$ cat src/rtl/axis_burst_scheduler.sv
// ---------------------------------------------------------------------------
// axis_burst_scheduler
//
// Round-robin burst scheduler that shares one AXI4-Stream master among
// CHANNELS buffered sources. A source is granted only when its upstream FIFO
// reports at least cfg_burst words. The granted source then streams exactly
// the latched burst length, with tlast on the final word. After that the
// output is re-arbitrated starting from the channel after the last grant.
//
// Ports:
//   aclk, aresetn     clock, asynchronous active-low reset
//   cfg_enable        1 = new grants allowed (never aborts a running burst)
//   cfg_burst         burst length in words, 0 = no grants
//   s_count           packed per-channel FIFO occupancy
//   s_axis_*          packed per-channel AXI4-Stream slave inputs
//   m_axis_*          AXI4-Stream master output, tid = granted channel
//   sts_busy          1 while a burst is in progress
// ---------------------------------------------------------------------------
module axis_burst_scheduler #(
  parameter int AXIS_TDATA_WIDTH = 32,
  parameter int CNTR_WIDTH       = 10,
  parameter int CHANNELS         = 4,
  parameter int ID_WIDTH         = 2
) (
  input  logic                                 aclk,
  input  logic                                 aresetn,
  input  logic                                 cfg_enable,
  input  logic [CNTR_WIDTH-1:0]                cfg_burst,
  input  logic [CHANNELS*CNTR_WIDTH-1:0]       s_count,
  input  logic [CHANNELS*AXIS_TDATA_WIDTH-1:0] s_axis_tdata,
  input  logic [CHANNELS-1:0]                  s_axis_tvalid,
  output logic [CHANNELS-1:0]                  s_axis_tready,
  output logic [AXIS_TDATA_WIDTH-1:0]          m_axis_tdata,
  output logic                                 m_axis_tvalid,
  input  logic                                 m_axis_tready,
  output logic                                 m_axis_tlast,
  output logic [ID_WIDTH-1:0]                  m_axis_tid,
  output logic                                 sts_busy
);

  localparam int PTR_W = (CHANNELS > 1) ? $clog2(CHANNELS) : 1;
  localparam logic [CNTR_WIDTH-1:0] CNTR_ONE = 1;
  localparam logic [PTR_W-1:0]      PTR_ONE  = 1;
  localparam logic [PTR_W-1:0]      PTR_MAX  = PTR_W'(CHANNELS - 1);
  localparam logic [PTR_W:0]        SUM_WRAP = (PTR_W + 1)'(CHANNELS);

  typedef enum logic {
    ST_IDLE  = 1'b0,
    ST_BURST = 1'b1
  } state_t;

  state_t                r_state;
  logic [PTR_W-1:0]      r_ptr;
  logic [PTR_W-1:0]      r_grant;
  logic [CNTR_WIDTH-1:0] r_cnt;
  logic [CNTR_WIDTH-1:0] r_len;

  logic [CHANNELS-1:0]         w_elig;
  logic [AXIS_TDATA_WIDTH-1:0] w_src_data [CHANNELS];
  logic                        w_any;
  logic [PTR_W-1:0]            w_pick;
  logic [PTR_W:0]              w_sum;
  logic                        w_busy;
  logic                        w_last;
  logic                        w_xfer;

  // Per-channel unpacking, eligibility and ready steering
  genvar gi;
  generate
    for (gi = 0; gi < CHANNELS; gi++) begin : g_chan
      assign w_elig[gi] = cfg_enable && (cfg_burst != '0) &&
                          (s_count[gi*CNTR_WIDTH +: CNTR_WIDTH] >= cfg_burst);
      assign w_src_data[gi] = s_axis_tdata[gi*AXIS_TDATA_WIDTH +: AXIS_TDATA_WIDTH];
      assign s_axis_tready[gi] = w_busy && (r_grant == PTR_W'(gi)) && m_axis_tready;
    end
  endgenerate

  // Round-robin search ptr, ptr+1, ... with wrap. Scanning from the farthest
  // offset down lets the nearest eligible channel win by overwriting.
  always_comb begin
    w_any  = 1'b0;
    w_pick = r_ptr;
    w_sum  = '0;
    for (int k = CHANNELS - 1; k >= 0; k--) begin
      w_sum = {1'b0, r_ptr} + (PTR_W + 1)'(k);
      if (w_sum >= SUM_WRAP) begin
        w_sum = w_sum - SUM_WRAP;
      end
      if (w_elig[w_sum[PTR_W-1:0]]) begin
        w_any  = 1'b1;
        w_pick = w_sum[PTR_W-1:0];
      end
    end
  end

  // Output path is a pure pass-through of the granted source while bursting
  assign w_busy        = (r_state == ST_BURST);
  assign w_last        = w_busy && (r_cnt == (r_len - CNTR_ONE));
  assign m_axis_tvalid = w_busy && s_axis_tvalid[r_grant];
  assign m_axis_tdata  = w_busy ? w_src_data[r_grant] : '0;
  assign m_axis_tlast  = w_last;
  assign m_axis_tid    = w_busy ? ID_WIDTH'(r_grant) : '0;
  assign sts_busy      = w_busy;
  assign w_xfer        = m_axis_tvalid && m_axis_tready;

  // Control FSM. The counter stops at len-1, so len = 2^CNTR_WIDTH-1 is safe.
  always_ff @(posedge aclk or negedge aresetn) begin
    if (!aresetn) begin
      r_state <= ST_IDLE;
      r_ptr   <= '0;
      r_grant <= '0;
      r_cnt   <= '0;
      r_len   <= '0;
    end else begin
      case (r_state)
        ST_IDLE: begin
          if (w_any) begin
            r_state <= ST_BURST;
            r_grant <= w_pick;
            r_len   <= cfg_burst;
            r_cnt   <= '0;
          end
        end
        ST_BURST: begin
          // Config and counts are not re-checked: the burst always completes
          if (w_xfer) begin
            if (w_last) begin
              r_state <= ST_IDLE;
              r_cnt   <= '0;
              r_ptr   <= (r_grant == PTR_MAX) ? '0 : (r_grant + PTR_ONE);
            end else begin
              r_cnt <= r_cnt + CNTR_ONE;
            end
          end
        end
        default: r_state <= ST_IDLE;
      endcase
    end
  end

endmodule

$ cat config.mk
export PLATFORM = ihp-sg13g2
export DESIGN_NAME = axis_burst_scheduler
export DESIGN_NICKNAME = d
export VERILOG_FILES = /design/src/rtl/axis_burst_scheduler.sv
export SDC_FILE = /design/constraint.sdc
export NUM_CORES = 1
export LEC_CHECK = 0
export BUFFER_PORTS_ARGS = -buffer_cell sg13g2_buf_2
export CORE_MARGIN = 25
export CORE_UTILIZATION = 43
export DETAILED_ROUTE_END_ITERATION = 6
export PLACE_DENSITY = 0.8
export SLEW_MARGIN = 20
export SYNTH_ARGS = -nofsm -noshare
export SYNTH_HDL_FRONTEND = slang
export SYNTH_SLANG_ARGS = --single-unit
$ cat constraint.sdc
create_clock -name aclk -period 1.7 [get_ports aclk]
set_input_delay 0.34 -clock aclk [delete_from_list [all_inputs] [get_ports aclk]]
set_output_delay 0.34 -clock aclk [all_outputs]
set_load 0.02 [all_outputs]
$ cat ihp-sg13g2_excerpts/config.mk
# From ihp-sg13g2/config.mk (excerpt)
# The design's config.mk overrides what is set with ?=.
export DONT_USE_CELLS += \
sg13g2_lgcp_1 \
sg13g2_sighold \
sg13g2_slgcp_1 \
sg13g2_dfrbp_2
export MIN_ROUTING_LAYER    ?= Metal2
export MAX_ROUTING_LAYER    ?= Metal5
$ cat ihp-sg13g2_excerpts/tech.lef
# From ihp-sg13g2/lef/sg13g2_tech.lef (excerpt)
LAYER Metal1
  TYPE ROUTING ;
  DIRECTION HORIZONTAL ;
  PITCH 0.42 ;
  WIDTH 0.16 ;
END Metal1
LAYER Metal2
  TYPE ROUTING ;
  DIRECTION VERTICAL ;
  PITCH 0.48 ;
  WIDTH 0.20 ;
END Metal2
LAYER Metal3
  TYPE ROUTING ;
  DIRECTION HORIZONTAL ;
  PITCH 0.42 ;
  WIDTH 0.20 ;
END Metal3
LAYER Metal4
  TYPE ROUTING ;
  DIRECTION VERTICAL ;
  PITCH 0.48 ;
  WIDTH 0.20 ;
END Metal4
LAYER Metal5
  TYPE ROUTING ;
  DIRECTION HORIZONTAL ;
  PITCH 0.42 ;
  WIDTH 0.20 ;
END Metal5
# From ihp-sg13g2/lef/sg13g2_stdcell.lef (excerpt)
SITE CoreSite
  CLASS CORE ;
  SIZE 0.48 BY 3.78 ;
END CoreSite
$ cat ihp-sg13g2_excerpts/setRC.tcl
# From ihp-sg13g2/setRC.tcl (excerpt)
# Resistance in kohm and capacitance in pF, per um of wire. Final timing uses extracted values instead.
set_layer_rc -layer Metal2 -resistance 2.53519E-03 -capacitance 1.69121E-04
set_layer_rc -layer Metal3 -resistance 1.54329E-03 -capacitance 1.82832E-04
set_layer_rc -layer Metal4 -resistance 6.31424E-04 -capacitance 1.66454E-04
set_layer_rc -layer Metal5 -resistance 6.84051E-04 -capacitance 8.57431E-05
set_wire_rc -signal -resistance 2.07259E-03 -capacitance 1.73072E-04
set_wire_rc -clock -resistance 2.48603E-03 -capacitance 1.44812E-04
$ cat ihp-sg13g2_excerpts/cells.lib
/* Excerpt of the cell library that the flow read, with its values unchanged. Cells: for some kinds
   of gate, the type with the most total area after synthesis of run 1. It also covers part of the
   worst setup path after layout of run 1. Delay tables are given for some arcs of that path. Other
   cells, attributes and tables are omitted. */
/* ihp-sg13g2/lib/sg13g2_stdcell_typ_1p20V_25C.lib */
library (sg13g2_stdcell_typ_1p20V_25C) {
  delay_model : table_lookup;
  capacitive_load_unit (1,pf);
  leakage_power_unit : "1pW";
  time_unit : "1ns";
  voltage_unit : "1V";
  nom_temperature : 25;
  nom_voltage : 1.2;
  operating_conditions (sg13g2_stdcell_typ_1p20V_25C) {
    process : 1;
    temperature : 25;
    voltage : 1.2;
  }
  lu_table_template (TIMING_DELAY_7x7ds1) {
    variable_1 : input_net_transition;
    variable_2 : total_output_net_capacitance;
  }
  cell (sg13g2_and2_1) {
    area : 9.072;
    cell_leakage_power : 137.61;
    pin (X) {
      direction : "output";
      function : "(A*B)";
    }
    pin (A) {
      direction : "input";
      capacitance : 0.00254256;
    }
    pin (B) {
      direction : "input";
      capacitance : 0.00253612;
    }
  }
  cell (sg13g2_buf_2) {
    area : 9.072;
    pin (X) {
      direction : "output";
      function : "A";
      timing () {
        related_pin : "A";
        timing_sense : positive_unate;
        timing_type : combinational;
        cell_fall (TIMING_DELAY_7x7ds1) {
          index_1 ("0.0186, 0.0966, 0.174, 0.3294, 0.6408, 1.263, 2.5074");
          index_2 ("0.001, 0.0468, 0.078, 0.1296, 0.216, 0.36, 0.6");
          values ( \
            "0.0610477, 0.122568, 0.157706, 0.215185, 0.311077, 0.470558, 0.736255", \
            "0.0973287, 0.160149, 0.195372, 0.252816, 0.348678, 0.508213, 0.773823", \
            "0.121182, 0.185907, 0.221283, 0.278717, 0.374545, 0.533945, 0.799671", \
            "0.154834, 0.224317, 0.259635, 0.317004, 0.4127, 0.572011, 0.837483", \
            "0.200369, 0.278554, 0.314848, 0.371552, 0.466412, 0.625818, 0.890958", \
            "0.25536, 0.348347, 0.386094, 0.442896, 0.537948, 0.696205, 0.961124", \
            "0.323575, 0.436744, 0.478766, 0.539276, 0.635419, 0.794093, 1.05872" \
          );
        }
      }
    }
    pin (A) {
      direction : "input";
      capacitance : 0.00261926;
    }
  }
  cell (sg13g2_dfrbpq_1) {
    area : 48.9888;
    cell_leakage_power : 510.516;
    pin (Q) {
      direction : "output";
      function : "IQ";
      timing () {
        related_pin : "CLK";
        timing_sense : non_unate;
        timing_type : rising_edge;
        cell_fall (TIMING_DELAY_7x7ds1) {
          index_1 ("0.0186, 0.0966, 0.174, 0.3294, 0.6408, 1.263, 2.5074");
          index_2 ("0.001, 0.0234, 0.039, 0.0648, 0.108, 0.18, 0.3");
          values ( \
            "0.154285, 0.209118, 0.243731, 0.300859, 0.396453, 0.555453, 0.820278", \
            "0.191894, 0.246853, 0.281603, 0.338701, 0.434144, 0.593605, 0.857955", \
            "0.217177, 0.272107, 0.306819, 0.363899, 0.459339, 0.618299, 0.883161", \
            "0.253708, 0.308658, 0.343414, 0.400468, 0.495945, 0.654813, 0.919667", \
            "0.304544, 0.359502, 0.394272, 0.451322, 0.546755, 0.705678, 0.97054", \
            "0.373717, 0.428682, 0.463415, 0.520528, 0.615938, 0.774976, 1.03977", \
            "0.460282, 0.51517, 0.549932, 0.607023, 0.702482, 0.861511, 1.12629" \
          );
        }
      }
    }
    pin (CLK) {
      direction : "input";
      capacitance : 0.00276968;
    }
    pin (D) {
      direction : "input";
      capacitance : 0.00141962;
    }
    pin (RESET_B) {
      direction : "input";
      capacitance : 0.00508666;
    }
    ff (IQ,IQN) {
      clear : "RESET_B'";
      clocked_on : "CLK";
      next_state : "D";
    }
  }
  cell (sg13g2_mux4_1) {
    area : 38.1024;
    cell_leakage_power : 464.975;
    pin (X) {
      direction : "output";
      function : "(A0*(!S0*!S1))+(A1*(S0*!S1))+(A2*(!S0*S1))+(A3*(S0*S1))";
    }
    pin (A0) {
      direction : "input";
      capacitance : 0.0027824;
    }
    pin (A1) {
      direction : "input";
      capacitance : 0.00275974;
    }
    pin (A2) {
      direction : "input";
      capacitance : 0.00278105;
    }
    pin (A3) {
      direction : "input";
      capacitance : 0.00284281;
    }
    pin (S0) {
      direction : "input";
      capacitance : 0.00824878;
    }
    pin (S1) {
      direction : "input";
      capacitance : 0.00501805;
    }
  }
  cell (sg13g2_o21ai_1) {
    area : 9.072;
    cell_leakage_power : 126.64;
    pin (Y) {
      direction : "output";
      function : "!((A1+A2)*B1)";
    }
    pin (A1) {
      direction : "input";
      capacitance : 0.00337155;
    }
    pin (A2) {
      direction : "input";
      capacitance : 0.0033406;
    }
    pin (B1) {
      direction : "input";
      capacitance : 0.00320963;
    }
  }
}
The excerpt's cells in the synthesized netlist of run 1 --
Instances and area:
- mux4_1 | number 33, total area 1257.4 µm²
- dfrbpq_1 | number 25, total area 1224.7 µm²
- and2_1 | number 46, total area 417.3 µm²
- o21ai_1 | number 44, total area 399.2 µm²
- buf_2 | number 9, total area 81.6 µm²
- other types (25) | number 265, total area 2507.2 µm²
- total | number 422, total area 5887.4 µm²

Slew, load and delay along the final worst setup path of run 1 --
With extracted wires. A load is pins plus wire; the timer also models wire resistance, so a delay can differ from the table's value at that load.
Launch: path kind register -> output, launch clock arrival 0.1970 ns
Arc by arc:
- dfrbpq_1 | arc CLK->Q, transitions rise->fall, input wire delay 0.0000 ns, input transition 0.0471 ns, fanout 2, load capacitance 0.0055 pF, cell delay 0.1791 ns, arrival at the output 0.3761 ns
- or4_1 | arc A->X, transitions fall->fall, input wire delay 0.0000 ns, input transition 0.0266 ns, fanout 2, load capacitance 0.0115 pF, cell delay 0.2296 ns, arrival at the output 0.6058 ns
- buf_2 | arc A->X, transitions fall->fall, input wire delay 0.0001 ns, input transition 0.0680 ns, fanout 4, load capacitance 0.0189 pF, cell delay 0.1082 ns, arrival at the output 0.7142 ns
- or3_1 | arc C->X, transitions fall->fall, input wire delay 0.0001 ns, input transition 0.0417 ns, fanout 1, load capacitance 0.0047 pF, cell delay 0.1336 ns, arrival at the output 0.8478 ns
- a21oi_1 | arc A2->Y, transitions fall->rise, input wire delay 0.0000 ns, input transition 0.0390 ns, fanout 1, load capacitance 0.0047 pF, cell delay 0.0842 ns, arrival at the output 0.9321 ns
- o21ai_1 | arc A1->Y, transitions rise->fall, input wire delay 0.0000 ns, input transition 0.0658 ns, fanout 1, load capacitance 0.0046 pF, cell delay 0.0786 ns, arrival at the output 1.0108 ns
- a221oi_1 | arc B1->Y, transitions fall->rise, input wire delay 0.0000 ns, input transition 0.0530 ns, fanout 1, load capacitance 0.0039 pF, cell delay 0.1332 ns, arrival at the output 1.1440 ns
- buf_2 | arc A->X, transitions rise->rise, input wire delay 0.0000 ns, input transition 0.1174 ns, fanout 2, load capacitance 0.0165 pF, cell delay 0.1242 ns, arrival at the output 1.2682 ns
- buf_8 | arc A->X, transitions rise->rise, input wire delay 0.0003 ns, input transition 0.0469 ns, fanout 1, load capacitance 0.0236 pF, cell delay 0.0783 ns, arrival at the output 1.3468 ns
At the end point: arrival time 1.3474 ns, data required time 1.3600 ns, path slack 0.0126 ns

==> run summary, run 1 <==
Syn Inst Count: 422
Drt first pass iters: 4
Dpl ws: -0.127 ns
WP data required: 1.36 ns
Antenna viol nets, final: 0
H-tree depth: 2
Cells on worst reg2reg path: 11
Vias per cell: 6.24
Clk sinks: 25
Max Cap Viol: 0
CP cell instances: or4_1, buf_2, or3_1, a21oi_1, o21ai_1, a221oi_1, buf_2, buf_8
Clock skew: 0.00625 ns
Commonest cells after routing, fill and taps aside: 237 x buf_2, 49 x buf_1, 46 x and2_1
LEAKAGE: 358 nW
Fillers: 705
CP arrival: 1.35 ns
Placed cell areas: 8180 um2
Tapcells: 0
Worst Hold Slack: 0.327 ns
CP Class: reg2out
Port bufs: 226
Final setup TNS: 0 ns
Total power: 4.47 mW
Worst r2r src: r_len[2]
CTS hold repair buffers: 0
Worst Slack Setup Final: 0.0127 ns
Slew headroom: 0.894
Core area: 13,200 um2
Clock Latency Late Sink: 0.20 ns
Fin util: 0.635
Max-fanout violation count: 0
Crit Path Max Fanout: 4
Ant diodes: 0
Synth cell types: 30
RR Endpoint: sts_busy
Avg Cell Area, Syn: 14.0 um2
Ratio of final minimum period to clock period: 0.993
Syn nets: 608
PwrDens: 535 nW/um2
Layout cell share with drive strength beyond 1: 0.373
Clock Tree Buf Depth: 2
Initial DRC Count: 330
Vias in the first global route: 4,136
Layout Nets: 874
Total Routed Length: 22.7 mm
# IOs: 227
Placer Congestion: 0.581
DIE AREA: 27,900 um2
Crit path top cell by count: buf_2
Fin crit period: 1.69 ns
CTS tree: built
Starting Density: 0.447
RSZ-0062 raised after global routing: true
Setup crit start kind: flip-flop
Cell row count: 30
Status: complete, no violations
Worst-margin pin slew: 0.265 ns
Initial antenna violation count: 0
Sequential element share of the synthesized area: 0.208
Post-Syn Area: 5890 um2
Vias: 4,297
Slowest cell delay on critical path: 0.23 ns
Mean routed wirelength per cell: 33.0 um
Fin. Hold Viols: 0
Clock root buffer: buf_4
Setup violators final: 0
GRT overflow: 0
Crit-path slowest cell: or4_1
HPWL after DPL: 20.3 mm
Post-route insts no fill: 689
DIE HEIGHT: 167 um
Global-route wire length before repair: 32.3 mm
Max frequency: 593 MHz
Cells after DPL: 676
Horiz. Die Dim: 167 um
Num CTS Buffers: 5
Synth Warn #: 1
Worst Setup SP: r_len[2]
CP Capture Type: output port
Fin. max-slew vios: 0
VDD IR max: 8.33 mV
DRC: 0
GRT Util Overall: 0.104
Fin area: 8360 um2
Leading cell type in the layout, fill and taps excluded: buf_2
R2R Setup Slk: 0.08 ns
Largest net degree at the start of global routing: 9
Critical path endpoint: m_axis_tlast
Reg clk slew, reported paths: 0.05 ns
Seq cells post-synth: 25
Area growth, synth to finish: 42.0%
Hold WC Path Type: reg2reg
-- registers in the layout (all words and copies together), names as in the netlist --
name	flops
r_grant	2
sts_busy	1
r_ptr	2
r_len	10
r_cnt	10
-- report_power, final --
part	internal (mW)	switching (mW)
Clock	0.114	0.125
Sequential	1.07	0.166
Combinational	1.66	1.34
-- timing repair --
action,4_1_cts,5_1_grt
setup endpoints to repair,1,35
setup buffers,3,2
pin swaps,6,5
resized for setup,5,8
-- cell type report --
cell class / count / area [um2] / area share
inverters: 29 / 158 / 0.0189
clock buffers: 5 / 72.6 / 0.00868
flip-flops and latches: 25 / 1230 / 0.147
repair buffers: 295 / 2690 / 0.322
multi-input cells: 332 / 4190 / 0.502
clock inverters: 3 / 16.3 / 0.00195
-- Yosys cell counts --
master,n,area (um2)
or3_1,1,12.7
mux2_1,10,181
a21o_1,4,50.8
and4_1,2,29.0
nand2b_1,28,254
a22oi_1,9,97.6
and3_1,2,25.4
buf_2,9,81.6
inv_1,29,158
buf_4,5,72.6
dfrbpq_1,25,1220
nand4_1,4,43.5
a221oi_1,14,203
and2_1,46,417
a21oi_1,17,154
nor4_1,5,54.4
nor2b_1,18,163
nor2_2,1,10.9
or4_1,3,43.5
xor2_1,2,29.0
o21ai_1,44,399
or2_1,1,9.07
nor2_1,27,196
nand2_1,28,203
mux4_1,33,1260
nor3_1,12,109
nand3_1,12,109
nor4_2,1,21.8
xnor2_1,8,116
buf_1,22,160
-- routing by layer --
layer | up-vias | wire length, um | GRT usage
Metal5 | - | 0 | 0
Metal4 | 0 | 1430 | 0.00508
Metal3 | 224 | 8090 | 0.137
Metal2 | 1983 | 13200 | 0.295
Metal1 | 2090 | - | -
-- kinds of logic (layout without fill, tap and decap cells) --
family	count (synthesis)	in the layout	synth area share
compound gates	88	88	0.154
xor+xnor	10	10	0.0247
buf+inv	65	332	0.0801
flops	25	25	0.208
mux	43	43	0.244
simple gates	191	191	0.289
-- critical path, delay by kind of cell (launching register included) --
kind | cells | cell delay (ns)
flops | 1 | 0.18
simple gates | 2 | 0.36
compound gates | 3 | 0.29
buf+inv | 3 | 0.31
-- worst min-delay path by stage --
stage / depth (start not counted) / end / start
floorplan: 2 / r_ptr[0] / r_ptr[0]
global placement: 2 / r_ptr[0] / r_ptr[0]
detailed placement: 2 / r_ptr[0] / r_ptr[0]
CTS: 2 / r_ptr[0] / r_ptr[0]
global route: 2 / r_ptr[0] / r_ptr[0]
finish: 2 / r_ptr[0] / r_ptr[0]
(Power assumes the default switching activity.)
==> run 2: changes to the inputs <==
- ABC_AREA: not set -> 1
- BUFFER_PORTS_ARGS: -buffer_cell sg13g2_buf_2 -> not set
- CORE_UTILIZATION: 43 -> 55
- DONT_BUFFER_PORTS: not set -> 1
- PLACE_DENSITY: 0.8 -> 0.74
==> run 2 against run 1 <==
Worst hold slack worse by 0.089 ns. Wire length down 23%. The run now ends with setup timing unresolved. Combinational power down 28%. Clock-buffer cell count unchanged. First-iteration DRC count down 42%. Sequential power down 4%. Core utilization down 1.9 points.
==> run summary, run 2 <==
Status: finished, violations left (was complete, no violations)
Failing checks: setup timing
Placer Congestion: 0.696 (was 0.581)
Fin. max-slew vios: 0 (unchanged)
Worst Slack Setup Final: -0.159 ns (was 0.0127 ns)
DRC: 0 (unchanged)
Vias in the first global route: 3,305 (was 4,136)
Clk sinks: 25 (unchanged)
# IOs: 227 (unchanged)
Synth Warn #: 1 (unchanged)
Reg clk slew, reported paths: 0.05 ns (about the same)
Global-route wire length before repair: 24.1 mm (was 32.3 mm)
Cell row count: 26 (was 30)
Synth top area share: 0.224 (was 0.214)
Initial antenna violation count: 0 (unchanged)
Syn nets: 685 (was 608)
Post-synth top flop: dfrbpq_1 (unchanged)
Total Routed Length: 17.5 mm (was 22.7 mm)
DIE AREA: 22,400 um2 (was 27,900 um2)
Antenna viol nets, final: 0 (unchanged)
PwrDens: 597 nW/um2 (was 535 nW/um2)
Vias per cell: 6.62 (was 6.24)
HPWL after DPL: 15.3 mm (was 20.3 mm)
Ratio of final minimum period to clock period: 1.09 (was 0.993)
Drt first pass iters: 4 (unchanged)
Fin area: 6010 um2 (was 8360 um2)
Ant diodes: 0 (unchanged)
Commonest cells after routing, fill and taps aside: 81 x nand2_1, 77 x a22oi_1, 50 x inv_1 (was 237 x buf_2, 49 x buf_1, 46 x and2_1)
RSZ-0062 raised after global routing: true (unchanged)
CP Capture Type: output port (unchanged)
CP arrival: 1.52 ns (was 1.35 ns)
Starting Density: 0.561 (was 0.447)
Syn Inst Count: 499 (was 422)
FF/Latch Area: 1230 um2 (about the same)
VDD IR max: 5.63 mV (was 8.33 mV)
Clock root buffer: buf_4 (unchanged)
Clock skew: 0.00518 ns (was 0.00625 ns)
Layout Nets: 737 (was 874)
Sequential element share of the synthesized area: 0.224 (was 0.208)
GRT Util Overall: 0.0964 (was 0.104)
Slew headroom: 0.837 (was 0.894)
CTS hold repair buffers: 0 (unchanged)
Synth cell count leaders: 84 x nand2_1, 77 x a22oi_1, 51 x nor2_1 (was 46 x and2_1, 44 x o21ai_1, 33 x mux4_1)
Worst-margin pin slew: 0.408 ns (was 0.265 ns)
DIE HEIGHT: 150 um (was 167 um)
Tapcells: 0 (unchanged)
Final setup TNS: -0.245 ns (was 0 ns)
Num CTS Buffers: 5 (unchanged)
Max frequency: 538 MHz (was 593 MHz)
CTS tree: built (unchanged)
Core area: 9770 um2 (was 13,200 um2)
Dominant cell type by area after synthesis: dfrbpq_1 (was mux4_1)
Crit Path Max Fanout: 3 (was 4)
Max-fanout violation count: 0 (unchanged)
Mean routed wirelength per cell: 31.8 um (was 33.0 um)
Max Cap Viol: 0 (unchanged)
Port bufs: 0 (was 226)
Largest net degree at the start of global routing: 26 (was 9)
Area growth, synth to finish: 9.63% (was 42.0%)
H-tree depth: 2 (unchanged)
LEAKAGE: 260 nW (was 358 nW)
Vias: 3,654 (was 4,297)
Initial DRC Count: 192 (was 330)
Dpl ws: -0.0688 ns (was -0.127 ns)
Multi-input combinational cell area: 3690 um2 (was 4190 um2)
Synth top area cells: dfrbpq_1 22%, a22oi_1 15%, nand2_1 11%, a21oi_1 8.1%, nor2_1 6.8% (was mux4_1 21%, dfrbpq_1 21%, and2_1 7.1%, o21ai_1 6.8%, nand2b_1 4.3%)
GRT overflow: 0 (unchanged)
Clock Latency Late Sink: 0.20 ns (about the same)
Setup crit start kind: flip-flop (unchanged)
Seq cells post-synth: 25 (unchanged)
Largest regs: r_cnt x10, r_len x10 (unchanged)
Post-Syn Area: 5480 um2 (was 5890 um2)
Leading cell type in the layout, fill and taps excluded: nand2_1 (was buf_2)
Fillers: 563 (was 705)
Clock Tree Buf Depth: 2 (unchanged)
Setup violators final: 8 (was 0)
Placed cell areas: 5710 um2 (was 8180 um2)
Most frequent cell after synthesis: nand2_1 (was and2_1)
Hold WC Path Type: in2async (was reg2reg)
Avg Cell Area, Syn: 11.0 um2 (was 14.0 um2)
Fin crit period: 1.86 ns (was 1.69 ns)
Worst Hold Slack: 0.238 ns (was 0.327 ns)
Synth cell types: 29 (was 30)
Fin. Hold Viols: 0 (unchanged)
CP Class: reg2out (unchanged)
Horiz. Die Dim: 150 um (was 167 um)
WP data required: 1.36 ns (about the same)
Layout cell share with drive strength beyond 1: 0.179 (was 0.373)
Fin util: 0.615 (was 0.635)
run 2: cell types whose count changed in the layout (fill, tap and decap cells not counted), sizes merged, moves of 10 or more:
cell / delta
a221oi: -14
a21oi: +32
inv: +28
buf: -221
nor2: +32
and2: -44
nand2: +73
mux2: -10
nand2b: -19
mux4: -33
o21ai: -15
a22oi: +68
run 2: logic make-up after synthesis:
logic type / Yosys count / synth area share
buffers and inverters: 86 / 0.120
AO/OA/AOI/OAI: 155 / 0.282
XOR/XNOR: 14 / 0.0371
AND/OR/NAND/NOR: 219 / 0.337
flip-flops: 25 / 0.224
run 2: cell type report:
cell class / instances / share of cell area
clock inverter: 3 / 0.00272
multi-input combinational: 388 / 0.614
inverter: 57 / 0.0583
timing repair buffer: 74 / 0.108
sequential: 25 / 0.205
clock buffer: 5 / 0.0121
run 2: what timing repair did:
action / 4_1_cts / 5_1_grt
gates resized for setup: 4 / 30
cloned: 0 / 0
endpoints found under the hold margin: 0 / 0
setup buffers: 2 / 12
endpoints found under the setup margin: 10 / 45
pin swaps: 4 / 19
run 2: worst paths after layout:
| check | start | end | slack, ns | cells past startpoint |
|---|---|---|---|---|
| min in group aclk | cfg_burst[8] | r_len[8] | 0.24 | 2 |
| setup / recovery | r_len[1] | m_axis_tlast | -0.16 | 10 |
| max in group asynchronous | aresetn | r_cnt[5] | 1.43 | 0 |
| setup reg to reg | r_len[2] | r_cnt[3] | -0.03 | 18 |
| hold reg to reg | r_len[2] | r_len[2] | 0.33 | 2 |
| hold / removal | aresetn | r_len[7] | 0.24 | 0 |
run 2: metal layers:
metal | GRT usage | wire length, um | share of wire | vias up
Metal4 | 0 | 747 | 0.043 | 2
Metal3 | 0.147 | 7270 | 0.41 | 155
Metal1 | - | - | - | 1824
Metal2 | 0.251 | 9510 | 0.54 | 1673
Metal5 | 0 | 8 | 0.00046 | -
run 2: worst max-delay path, cell delays in order, from the launching register on:
cell	delay, ns
dfrbpq_2	0.20
buf_8	0.08
o21ai_1	0.09
nand2_1	0.09
xnor2_1	0.09
nand4_1	0.10
nor2_1	0.08
nand3_1	0.14
nor4_2	0.17
nand3_1	0.17
inv_2	0.12
run 2: where the power goes:
group          switching (mW)  total (mW)  internal, mW
registers               0.125        1.19          1.06
clock network           0.131       0.245         0.114
logic                    1.38        2.16         0.775
total                    1.64        3.59          1.95
run 2: metrics by stage:
step	std cells	power (mW)
after CTS	543	3.46
final	552	3.59
after global routing	552	3.85
after global placement	533	3.16
after floorplan	499	2.66
after detailed placement	533	3.20
==> run 3: changes to the inputs <==
- GPL_TIMING_DRIVEN: not set -> 0
- RECOVER_POWER: not set -> 25
- REMOVE_ABC_BUFFERS: not set -> 1
==> run 3 against run 2 <==
The flow still finishes with violations (setup timing). Combinational power fell by 3%. Die area did not move. Via count fell by 1.6%. Maximum frequency rose by 2.4%. Non-clock buffer count fell by 23. Clock-buffer cell count did not move. Critical path depth fell by 1. Critical endpoint unchanged. Largest power group unchanged. Highest routed layer unchanged.
==> run summary, run 3 (synthesis results as in run 2) <==
Status: finished, violations left (unchanged)
Failing checks: setup timing (unchanged)
LEAKAGE: 264 nW (was 260 nW)
Clock skew: 0.00274 ns (was 0.00518 ns)
GRT overflow: 0 (unchanged)
Multi-input combinational cell area: 3840 um2 (was 3690 um2)
Max Cap Viol: 0 (unchanged)
Clock root buffer: buf_4 (unchanged)
Cells after DPL: 505 (was 533)
Tapcells: 0 (unchanged)
HPWL after DPL: 15.0 mm (was 15.3 mm)
Crit-path slowest cell: dfrbpq_2 (unchanged)
Placed cell areas: 5430 um2 (was 5710 um2)
GRT Util Overall: 0.0966 (was 0.0964)
CP delay by family, top: simple AND/OR/NAND/NOR gates (unchanged)
Dpl ws: -0.575 ns (was -0.0688 ns)
DIE HEIGHT: 150 um (unchanged)
DIE AREA: 22,400 um2 (unchanged)
Layout Nets: 714 (was 737)
Ratio of final minimum period to clock period: 1.07 (was 1.09)
DRC: 0 (unchanged)
Max-fanout violation count: 0 (unchanged)
Final setup TNS: -0.116 ns (was -0.245 ns)
Crit path top cell by count: nand3_1 (unchanged)
CP Capture Type: output port (unchanged)
CP bufs+invs: 3 (was 2)
CP cell instances: inv_4, buf_8, nor2_2, nand4_1, nor2_1, nand3_1, nor4_2, nand3_1, inv_2 (was buf_8, o21ai_1, nand2_1, xnor2_1, nand4_1, nor2_1, nand3_1, nor4_2, nand3_1, inv_2)
Crit Path Max Fanout: 8 (was 3)
Fin. max-slew vios: 0 (unchanged)
Layout cell share with drive strength beyond 1: 0.233 (was 0.179)
Slowest cell delay on critical path: 0.29 ns (was 0.20 ns)
Fin area: 6060 um2 (was 6010 um2)
Hold WC Path Type: in2async (unchanged)
WP data required: 1.36 ns (about the same)
Setup violators final: 1 (was 8)
Setup crit start kind: flip-flop (unchanged)
Vias: 3,597 (was 3,654)
Metal3 wire length: 7.67 mm (was 7.27 mm)
Max frequency: 551 MHz (was 538 MHz)
Fin util: 0.620 (was 0.615)
Horiz. Die Dim: 150 um (unchanged)
Clk sinks: 25 (unchanged)
Global-route wire length before repair: 24.1 mm (about the same)
Vias in the first global route: 3,235 (was 3,305)
Post-route insts no fill: 529 (was 552)
Mean routed wirelength per cell: 33.2 um (was 31.8 um)
Metal4 Wirelength: 1.02 mm (was 747 um)
Port bufs: 0 (unchanged)
CP arrival: 1.48 ns (was 1.52 ns)
VDD IR max: 12.8 mV (was 5.63 mV)
Largest regs: r_cnt x10, r_len x10 (unchanged)
Fin crit period: 1.82 ns (was 1.86 ns)
Worst-margin pin slew: 0.367 ns (was 0.408 ns)
PwrDens: 583 nW/um2 (was 597 nW/um2)
Drt first pass iters: 5 (was 4)
RSZ-0062 raised after global routing: true (unchanged)
Worst r2r src: sts_busy (was r_len[2])
CTS hold repair buffers: 0 (unchanged)
FF/Latch Area: 1230 um2 (unchanged)
Fillers: 541 (was 563)
Slew headroom: 0.853 (was 0.837)
Core area: 9770 um2 (unchanged)
RR Endpoint: r_cnt[9] (was r_cnt[3])
R2R Setup Slk: 0.03 ns (was -0.03 ns)
Leading cell type in the layout, fill and taps excluded: a22oi_1 (was nand2_1)
Cells on worst reg2reg path: 13 (was 18)
H-tree depth: 2 (unchanged)
Starting Density: 0.561 (unchanged)
Critical path endpoint: m_axis_tlast (unchanged)
Total power: 3.53 mW (was 3.59 mW)
Ant diodes: 0 (unchanged)
Worst Slack Setup Final: -0.116 ns (was -0.159 ns)
Clock Tree Buf Depth: 2 (unchanged)
Metal2 Wirelength: 8.86 mm (was 9.51 mm)
Reg clk slew, reported paths: 0.05 ns (about the same)
Area growth, synth to finish: 10.5% (was 9.63%)
Placer Congestion: 0.696 (about the same)
Total Routed Length: 17.6 mm (was 17.5 mm)
Initial antenna violation count: 0 (unchanged)
Num CTS Buffers: 5 (unchanged)
# IOs: 227 (unchanged)
Antenna viol nets, final: 0 (unchanged)
Largest net degree at the start of global routing: 26 (unchanged)
Initial DRC Count: 269 (was 192)
Worst Hold Slack: 0.245 ns (was 0.238 ns)
Worst Setup SP: sts_busy (was r_len[1])
Fin. Hold Viols: 0 (unchanged)
Commonest cells after routing, fill and taps aside: 77 x a22oi_1, 63 x nand2_1, 46 x inv_1 (was 81 x nand2_1, 77 x a22oi_1, 50 x inv_1)
CP Class: reg2out (unchanged)
Vias per cell: 6.80 (was 6.62)
Stages on worst setup path: 9 (was 10)
CTS tree: built (unchanged)
Clock Latency Late Sink: 0.19 ns (was 0.20 ns)
Cell row count: 26 (unchanged)
## run 3: layer usage
metal | share of wire | track usage | vias up
Metal1 | - | - | 1779
Metal2 | 0.50 | 0.249 | 1629
Metal3 | 0.44 | 0.148 | 185
Metal4 | 0.058 | 0.00147 | 4
Metal5 | 0.00040 | 0 | -
## run 3: final cells by class
| type | count | area share |
|---|---|---|
| Sequential cell | 25 | 0.203 |
| Clock inverter | 3 | 0.00270 |
| Multi-Input combinational cell | 388 | 0.634 |
| Clock buffer | 5 | 0.0120 |
| Inverter | 57 | 0.0596 |
| Timing Repair Buffer | 51 | 0.0887 |
## run 3: what timing repair did
item                       in CTS  in global routing
setup endpoints to repair      41                 45
pin swaps                      11                 20
setup buffers                  19                  7
resized for setup              22                 72
## run 3: worst min-delay path by stage
stage	start	end	slack [ns]	cells past startpoint
floorplan	r_len[9]	r_len[9]	0.29	2
global placement	r_len[9]	r_len[9]	0.31	2
detailed placement	r_len[9]	r_len[9]	0.30	2
CTS	cfg_burst[1]	r_len[1]	0.24	2
global route	aresetn	r_cnt[0]	0.24	0
finish	aresetn	r_cnt[0]	0.24	0
## run 3: worst register-to-register path, delay by kind of cell (launching register included)
kind | cells | stage delay, ns
DFF | 1 | 0.29
AOI/OAI and AO/OA | 1 | 0.04
buffers and inverters | 4 | 0.35
and+or+nand+nor | 8 | 0.86
## run 3: where the power goes
part           total, mW  switching, mW  internal, mW
logic               2.10           1.40         0.705
registers           1.19          0.129          1.06
clock network      0.233          0.119         0.114
